==> src/rtl/count_rate_sched.sv <==
// count_rate_sched
//   Run/pause/clear controller for the 4-bit display counter. A single shared
//   prescaler produces the tick rate that rate_sel picks. A 4-state FSM
//   (IDLE/RUN/PAUSE/DONE) decides when the counter advances.
//
// Optional feature: define AUTO_RELOAD_EN to make the terminal tick wrap the
//   count back to 0 with a one-cycle wrap pulse and stay in RUN. With it
//   undefined, the terminal tick enters DONE and wrap is tied to 0.
//
// Ports
//   CLOCK_50  in   system clock, rising edge
//   resetn    in   asynchronous active-low reset
//   rate_sel  in   tick period: 00=2 clk, 01=BASE_DIV, 10=2*BASE_DIV, 11=4*BASE_DIV
//   start     in   1-cycle strobe: run / resume / restart from DONE
//   stop      in   1-cycle strobe: pause (RUN only)
//   clear     in   1-cycle strobe: back to IDLE with count=0
//   count     out  current count
//   tick      out  1-cycle pulse following each prescaler-driven count change
//   running   out  state is RUN
//   done      out  state is DONE
//   state     out  IDLE=00 RUN=01 PAUSE=10 DONE=11
//   wrap      out  1-cycle rollover pulse (AUTO_RELOAD_EN only, else 0)

module count_rate_sched #(
    parameter int BASE_DIV = 50000000,
    parameter int PRE_W    = 28,
    parameter int CNT_W    = 4,
    parameter int TERMINAL = 15
) (
    input  logic             CLOCK_50,
    input  logic             resetn,
    input  logic [1:0]       rate_sel,
    input  logic             start,
    input  logic             stop,
    input  logic             clear,
    output logic [CNT_W-1:0] count,
    output logic             tick,
    output logic             running,
    output logic             done,
    output logic [1:0]       state,
    output logic             wrap
);

    typedef enum logic [1:0] {
        S_IDLE  = 2'b00,
        S_RUN   = 2'b01,
        S_PAUSE = 2'b10,
        S_DONE  = 2'b11
    } state_t;

    localparam logic [PRE_W-1:0] DM1_FAST = PRE_W'(1);
    localparam logic [PRE_W-1:0] DM1_X1   = PRE_W'(BASE_DIV - 1);
    localparam logic [PRE_W-1:0] DM1_X2   = PRE_W'(2 * BASE_DIV - 1);
    localparam logic [PRE_W-1:0] DM1_X4   = PRE_W'(4 * BASE_DIV - 1);
    localparam logic [CNT_W-1:0] TERM     = CNT_W'(TERMINAL);

    state_t             state_q, state_nxt;
    logic [PRE_W-1:0]   pre, pre_nxt, div_m1;
    logic [CNT_W-1:0]   cnt_nxt;
    logic [1:0]         rate_q, rate_nxt;
    logic               tick_nxt;
    logic               rate_chg;
`ifdef AUTO_RELOAD_EN
    logic               wrap_q, wrap_nxt;
`endif

    // Terminal prescaler value for the registered rate.
    always_comb begin
        case (rate_q)
            2'b00:   div_m1 = DM1_FAST;
            2'b01:   div_m1 = DM1_X1;
            2'b10:   div_m1 = DM1_X2;
            default: div_m1 = DM1_X4;
        endcase
    end

    always_comb begin
        state_nxt = state_q;
        pre_nxt   = pre;
        cnt_nxt   = count;
        tick_nxt  = 1'b0;
        rate_nxt  = rate_q;
`ifdef AUTO_RELOAD_EN
        wrap_nxt  = 1'b0;
`endif
        rate_chg  = (rate_sel != rate_q);

        // Strobes that mean nothing in a state are dropped before priority
        // is applied, so e.g. stop+start in PAUSE still resumes.
        case (state_q)
            S_IDLE: begin
                pre_nxt = '0;
                cnt_nxt = '0;
                if (!clear && start) state_nxt = S_RUN;
            end
            S_RUN: begin
                if (clear) begin
                    state_nxt = S_IDLE;
                    pre_nxt   = '0;
                    cnt_nxt   = '0;
                end else if (stop) begin
                    // prescaler holds, so a resume finishes the current period
                    state_nxt = S_PAUSE;
                end else if (!rate_chg) begin
                    if (pre == div_m1) begin
                        pre_nxt = '0;
                        if (count == TERM) begin
`ifdef AUTO_RELOAD_EN
                            cnt_nxt  = '0;
                            tick_nxt = 1'b1;
                            wrap_nxt = 1'b1;
`else
                            state_nxt = S_DONE;
`endif
                        end else begin
                            cnt_nxt  = count + 1'b1;
                            tick_nxt = 1'b1;
                        end
                    end else begin
                        pre_nxt = pre + 1'b1;
                    end
                end
            end
            S_PAUSE: begin
                if (clear) begin
                    state_nxt = S_IDLE;
                    pre_nxt   = '0;
                    cnt_nxt   = '0;
                end else if (start) begin
                    state_nxt = S_RUN;
                end
            end
            S_DONE: begin
                if (clear) begin
                    state_nxt = S_IDLE;
                    pre_nxt   = '0;
                    cnt_nxt   = '0;
                end else if (start) begin
                    state_nxt = S_RUN;
                    pre_nxt   = '0;
                    cnt_nxt   = '0;
                end
            end
            default: state_nxt = S_IDLE;
        endcase

        // A rate change restarts the period in every state and swallows
        // any tick that would have landed this cycle.
        if (rate_chg) begin
            rate_nxt = rate_sel;
            pre_nxt  = '0;
        end
    end

    always_ff @(posedge CLOCK_50 or negedge resetn) begin
        if (!resetn) begin
            state_q <= S_IDLE;
            pre     <= '0;
            count   <= '0;
            rate_q  <= 2'b00;
            tick    <= 1'b0;
            running <= 1'b0;
            done    <= 1'b0;
`ifdef AUTO_RELOAD_EN
            wrap_q  <= 1'b0;
`endif
        end else begin
            state_q <= state_nxt;
            pre     <= pre_nxt;
            count   <= cnt_nxt;
            rate_q  <= rate_nxt;
            tick    <= tick_nxt;
            running <= (state_nxt == S_RUN);
            done    <= (state_nxt == S_DONE);
`ifdef AUTO_RELOAD_EN
            wrap_q  <= wrap_nxt;
`endif
        end
    end

    assign state = state_q;
`ifdef AUTO_RELOAD_EN
    assign wrap  = wrap_q;
`else
    assign wrap  = 1'b0;
`endif

endmodule

==> config.mk <==
export PLATFORM = ihp-sg13g2
export DESIGN_NAME = count_rate_sched
export DESIGN_NICKNAME = d
export VERILOG_FILES = /design/src/rtl/count_rate_sched.sv
export SDC_FILE = /design/constraint.sdc
export NUM_CORES = 1
export LEC_CHECK = 0
export BUFFER_PORTS_ARGS = -buffer_cell sg13g2_buf_2
export CAP_MARGIN = 20
export CORE_MARGIN = 22
export CORE_UTILIZATION = 30
export DETAILED_ROUTE_END_ITERATION = 10
export RECOVER_POWER = 100
export SLEW_MARGIN = 15
export SYNTH_ARGS = -nofsm -noshare
export SYNTH_HDL_FRONTEND = slang
export SYNTH_SLANG_ARGS = --single-unit
==> constraint.sdc <==
create_clock -name CLOCK_50 -period 3.79 [get_ports CLOCK_50]
set_input_delay 0.1895 -clock CLOCK_50 [delete_from_list [all_inputs] [get_ports CLOCK_50]]
set_output_delay 0.1895 -clock CLOCK_50 [all_outputs]
set_load 0.01 [all_outputs]
==> results of run 1 <==
## cell usage in the layout (no fill, tap or decap), types with 2 or more instances in the layout
| cell type | count |
|---|---|
| xnor2_1 | 2 |
| nor3_1 | 18 |
| nor2b_1 | 6 |
| buf_1 | 27 |
| o21ai_1 | 40 |
| mux2_1 | 3 |
| nand2_1 | 28 |
| nand3_1 | 15 |
| or2_1 | 8 |
| inv_1 | 17 |
| a21o_1 | 23 |
| nor2_1 | 14 |
| a21oi_1 | 15 |
| and2_1 | 8 |
| buf_4 | 9 |
| nor4_1 | 6 |
| buf_2 | 3 |
| nand2b_1 | 5 |
| dfrbpq_1 | 39 |
| nand4_1 | 9 |
| and3_1 | 4 |
| and4_1 | 2 |
## final cells by class
class                           instances  area [sq um]
Clock buffer                            9         130.6
Clock inverter                          1         5.443
Fill cell                             943          9480
Inverter                               16         87.09
Multi-Input combinational cell        216          2105
Sequential cell                        39          1911
Tie cell                                1         7.258
Timing Repair Buffer                   30         223.2
## per-stage QoR
step | util | instances | setup slack [ns] | cell area, sq um | hold slack [ns]
3_5_place_dp | 0.3130 | 302 | 1.854 | 4365 | 0.2914
4_1_cts | 0.3227 | 312 | 1.842 | 4502 | 0.04510
5_1_grt | 0.3204 | 312 | 1.675 | 4469 | 0.04231
3_3_place_gp | 0.3130 | 302 | 1.911 | 4365 | 0.2886
6_report | 0.3204 | 312 | 1.811 | 4469 | 0.06238
2_1_floorplan | - | 284 | 2.300 | 4273 | 0.2724
## worst max-delay path: cells and delay by family (launching register included)
kind / cells / cell delay (ns)
simple gates: 2 / 0.25
flops: 1 / 0.23
mux: 1 / 0.17
buf+inv: 2 / 0.42
xor+xnor: 1 / 0.15
compound gates: 3 / 0.65
## worst paths after layout
kind                                   from         to  slack (ns)  depth (start not counted)
worst max-delay path              rate_q[0]    pre[27]        1.81                          9
max in group asynchronous            resetn     pre[2]        3.01                          3
worst min register to register     count[3]   count[3]        0.30                          2
min in group asynchronous            resetn   count[2]        0.22                          1
worst max register to register    rate_q[0]    pre[27]        1.81                          9
worst min-delay path            rate_sel[1]  rate_q[1]        0.06                          1
## state kept, by name, indices dropped and copies added, names as in the netlist
register  count
pre          28
count         4
rate_q        2
state         2
done          1
running       1
tick          1
## power breakdown
group          switching (mW)  total (mW)  internal [mW]
combinational          0.0221      0.0341         0.0120
clock                  0.0936       0.182         0.0877
sequential            0.00173       0.560          0.558
## per-layer routing
| metal | global-route usage | wire [microns] | vias up |
|---|---|---|---|
| Metal3 | 0.06817 | 3688 | 43 |
| Metal4 | 0 | 260 | 0 |
| Metal1 | - | - | 1087 |
| Metal5 | 0 | 0 | - |
| Metal2 | 0.09788 | 3741 | 971 |
## Yosys cell counts (2+ instances only)
| master | n | share of area |
|---|---|---|
| a21o_1 | 23 | 0.068 |
| a21oi_1 | 15 | 0.032 |
| and2_1 | 8 | 0.017 |
| and3_1 | 4 | 0.012 |
| and4_1 | 2 | 0.0068 |
| buf_1 | 7 | 0.012 |
| buf_2 | 2 | 0.0042 |
| dfrbpq_1 | 39 | 0.45 |
| inv_1 | 16 | 0.020 |
| mux2_1 | 3 | 0.013 |
| nand2_1 | 28 | 0.048 |
| nand2b_1 | 5 | 0.011 |
| nand3_1 | 15 | 0.032 |
| nand4_1 | 9 | 0.023 |
| nor2_1 | 14 | 0.024 |
| nor2b_1 | 6 | 0.013 |
| nor3_1 | 18 | 0.038 |
| nor4_1 | 5 | 0.013 |
| nor4_2 | 2 | 0.010 |
| o21ai_1 | 40 | 0.085 |
| or2_1 | 8 | 0.017 |
| xnor2_1 | 2 | 0.0068 |
## logic make-up after synthesis
group | count (synthesis) | synth area share
buf+inv | 28 | 0.05605
other cells | 1 | 0.001699
xor+xnor | 3 | 0.01019
mux | 3 | 0.01274
compound gates | 80 | 0.1911
flops | 39 | 0.4471
simple gates | 130 | 0.2811
==> impl_metrics.ini, run 1 <==
[sta]
rsz0062_at_grt = no
hold_viol = 0
fin_crit_ns = 1.979
setup_tns_ns = 0
finalSetupViolCount = 0
drv_fanout = 0
fmax_mhz = 505.2
max_slew_margin = 0.8384
fin_crit_sh = 0.5222
skew_ns = 0.005600
slew_violations = 0
worst_pin_slew_ns = 0.4052

[final_layout]
syn2layout_area_growth_pct = 4.586
num_antenna_cells = 0
final_layout_size_suffix_gt1_frac = 0.05128
finalNetCount = 320

[floorplan]
die_h_microns = 163.3
core_area_sq_mm = 0.01395
ios = 17
dieWidth_microns = 163.3
start_util = 0.3063
die_area_sq_mm = 0.02668
n_tap_cell = 0
num_rows = 31

[placement]
gp_congestion = 0.5092
hpwl_microns = 5746
port_buffers = 15

[clock_tree]
cts_tree = built
clock_latency_ns = 0.23
htreeDepth = 3
postCtsSetupBuffers = 0
cts_buffers = 9
cts-root-to-sink-buffers = 2
cts_root_buf = buf_4
clk_pin_slew_ns = 0.04
cts.repair.resized = 0
hold_buffers = 0
cts_sinks = 39

[status]
status = completed

[pwr]
peakVddDrop_mv = 2.772
power.leakage_nw = 600.6
total_power_mw = 0.7760
p_per_area_mw_per_mm2 = 173.7

[global_routing]
grt_pass1_vias = 1998
grt_pass1_wl_microns = 12260
grt_start_max_net_pins = 9
antenna_found_initial = 0
grtUsageTotal = 0.04067
overflow = 0

[logic_synthesis]
synth_cells = 284
yosys_most_used_dff = dfrbpq_1
syn_avg_cell_area_sq_um = 15.05
syn-num-nets = 291
synth_area_sq_mm = 0.004273
yosysSeqAreaShare = 0.4471
synthDistinctLibCells = 35
ys_warn_count = 1
ys_ff_latch = 39

[drt]
wl_per_cell_microns = 24.65
wl_microns = 7690
viasPerCell = 6.734
drc_errors = 0
routed-via-count = 2101
drt_first_iter_violations = 92
first_pass_iters = 4
ant_nets = 0

[setup_path]
end_kind = flip-flop
worst_ep_arrival_time_ns = 2.10
slowest_delay_ns = 0.40
crit_path_start_kind = flip-flop
worst_path_max_delay_cell = o21ai_1
worstPathCellList = buf_1, xor2_1, mux2_1, nor2_1, nand3_1, o21ai_1, buf_1, o21ai_1, a21o_1
path_class = reg -> reg
cp_max_fo = 7
crit_required_ns = 3.91

[min_path]
min_path_type = in -> reg

[flow_run]
maxCapViolations = 0
(Power assumes the default switching activity.)
==> run 2: changes to the inputs <==
clock period = 1.8 ns   (was 3.79 ns; I/O delays follow)
==> impl_metrics.ini, run 2 (same netlist as run 1, synthesis figures left out) <==
[status]
status = completed

[floorplan]
num_rows = 31
ios = 17
start_util = 0.3063
dieWidth_microns = 163.3
die_area_sq_mm = 0.02668
core_area_sq_mm = 0.01395
n_tap_cell = 0
die_h_microns = 163.3

[drt]
wl_microns = 8118
first_pass_iters = 4
viasPerCell = 6.658
wl_per_cell_microns = 24.98
routed-via-count = 2164
ant_nets = 0
drc_errors = 0
drt_first_iter_violations = 129

[setup_path]
slowest_delay_ns = 0.23
timing.rr.start = pre[8]
cpMostUsedCell = o21ai_1
startpoint = pre[8]
crit_end = pre[26]
path_buf_inv = 1
crit_required_ns = 1.92
worst_ep_arrival_time_ns = 1.74
cp_max_fo = 7
worst_path_max_delay_cell = dfrbpq_1
path_class = reg -> reg
cpLargestDelayFamily = compound AO/OA/AOI/OAI gates
path_depth = 8
reg2reg_to = pre[26]
r2r_setup_slack_ns = 0.18
crit_path_start_kind = flip-flop
worstPathCellList = o21ai_1, nand4_1, a221oi_1, nand3_1, o21ai_1, buf_1, o21ai_1, a21o_1
end_kind = flip-flop
reg2regPathDepth = 8

[global_routing]
use_metal4 = 0.003798
grt_busiest_layer = Metal2
grt_start_max_net_pins = 9
grt_util_metal2 = 0.1020
grt_pass1_vias = 2130
antenna_found_initial = 0
grt_pass1_wl_microns = 12950
grt_util_metal3 = 0.07134
overflow = 0
grtUsageTotal = 0.04330

[clock_tree]
cts-root-to-sink-buffers = 2
cts_sinks = 39
cts_buffers = 9
htreeDepth = 3
clk_pin_slew_ns = 0.05
cts_tree = built
cts_root_buf = buf_4
clock_latency_ns = 0.23

[sta]
drv_fanout = 0
finalSetupViolCount = 0
hold_viol = 0
skew_ns = 0.007507
fin_crit_sh = 0.9004
fmax_mhz = 617.0
slew_violations = 0
fin_crit_ns = 1.621
worst_pin_slew_ns = 0.3006
rsz0062_at_grt = no
setup_tns_ns = 0
max_slew_margin = 0.8801

[pwr]
seq_power_share = 0.721
clockPowerShare = 0.233
p_per_area_mw_per_mm2 = 356.2
switching_share = 0.1516
p_int_mw = 1.388
power.leakage_nw = 594.1
p_comb_frac = 0.046
peakVddDrop_mv = 2.072
p_sw_mw = 0.2482

[final_layout]
largest_reg_flops = 28
final.fill_count = 945
final_layout_size_suffix_gt1_frac = 0.05846
mostFrequentLayoutCell = o21ai_1
instances_no_fill = 325
max_flop_register = pre
finalNetCount = 333
num_antenna_cells = 0
register_area_sq_mm = 0.001911
top_regs = pre: 28 flops, count: 4 flops
syn2layout_area_growth_pct = 7.558
multiInputGateArea_sq_mm = 0.002116
layout_common_cells = o21ai_1, dfrbpq_1, buf_1

[placement]
gp_congestion = 0.5045
port_buffers = 15
place_inst = 312
hpwl_microns = 6220

[flow_run]
maxCapViolations = 0

[min_path]
min_path_type = in -> async
[run 2: power by group through the flow]
stage / logic, mW / registers (mW) / clock network [mW]
after global routing: 0.0843 / 1.18 / 0.422
after floorplan: 0.0467 / 1.19 / 0
after detailed placement: 0.0745 / 1.19 / 0
after global placement: 0.0732 / 1.19 / 0
final: 0.0754 / 1.18 / 0.382
after CTS: 0.0776 / 1.18 / 0.393
[run 2: metrics by stage]
step / area, sq um / total power [mW] / setup WS [ns] / utilization / hold WS (ns)
floorplan: 4273 / 1.241 / 0.3098 / - / 0.1729
global placement: 4438 / 1.267 / 0.2288 / 0.3182 / 0.2149
detailed placement: 4438 / 1.269 / 0.1816 / 0.3182 / 0.2084
CTS: 4607 / 1.650 / 0.1642 / 0.3303 / 0.06146
global route: 4596 / 1.685 / 0.01041 / 0.3295 / 0.1153
finish: 4596 / 1.637 / 0.1792 / 0.3295 / 0.1157
[run 2: how the worst min path moves through the flow]
stage                      endpoint         from  slack [ns]  cells after the start
after global placement    rate_q[0]  rate_sel[0]        0.21                      1
after floorplan           rate_q[0]  rate_sel[0]        0.17                      1
after global routing       count[1]       resetn        0.12                      1
final                      count[1]       resetn        0.12                      1
after CTS                  count[1]       resetn        0.06                      1
after detailed placement  rate_q[0]  rate_sel[0]        0.21                      1
[run 2: area by class of cell]
| type | instances | area share |
|---|---|---|
| sequential | 39 | 0.4157 |
| timing repair buffer | 43 | 0.07383 |
| tie | 1 | 0.001579 |
| clock buffer | 9 | 0.02842 |
| inverter | 16 | 0.01895 |
| clock inverter | 1 | 0.001184 |
| multi-input combinational | 216 | 0.4603 |
[run 2: what timing repair did]
| action | in CTS | in global routing |
|---|---|---|
| setup buffers | 0 | 1 |
| gates resized for setup | 0 | 2 |
| endpoints found under the hold margin | 2 | 0 |
| hold buffers | 2 | 0 |
| setup endpoints to repair | 0 | 15 |
[run 2: worst register-to-register path, delay by kind of cell, from the launching register on]
kind                   cells  stage delay [ns]
AO/OA/AOI/OAI              5             0.70
AND/OR/NAND/NOR            2             0.40
flip-flops                 1             0.23
buffers and inverters      1             0.19
[run 2: metal layers]
metal	up-vias	wire length, microns
Metal1	1115	-
Metal2	993	3967
Metal4	0	342
Metal3	56	3808
Metal5	-	0
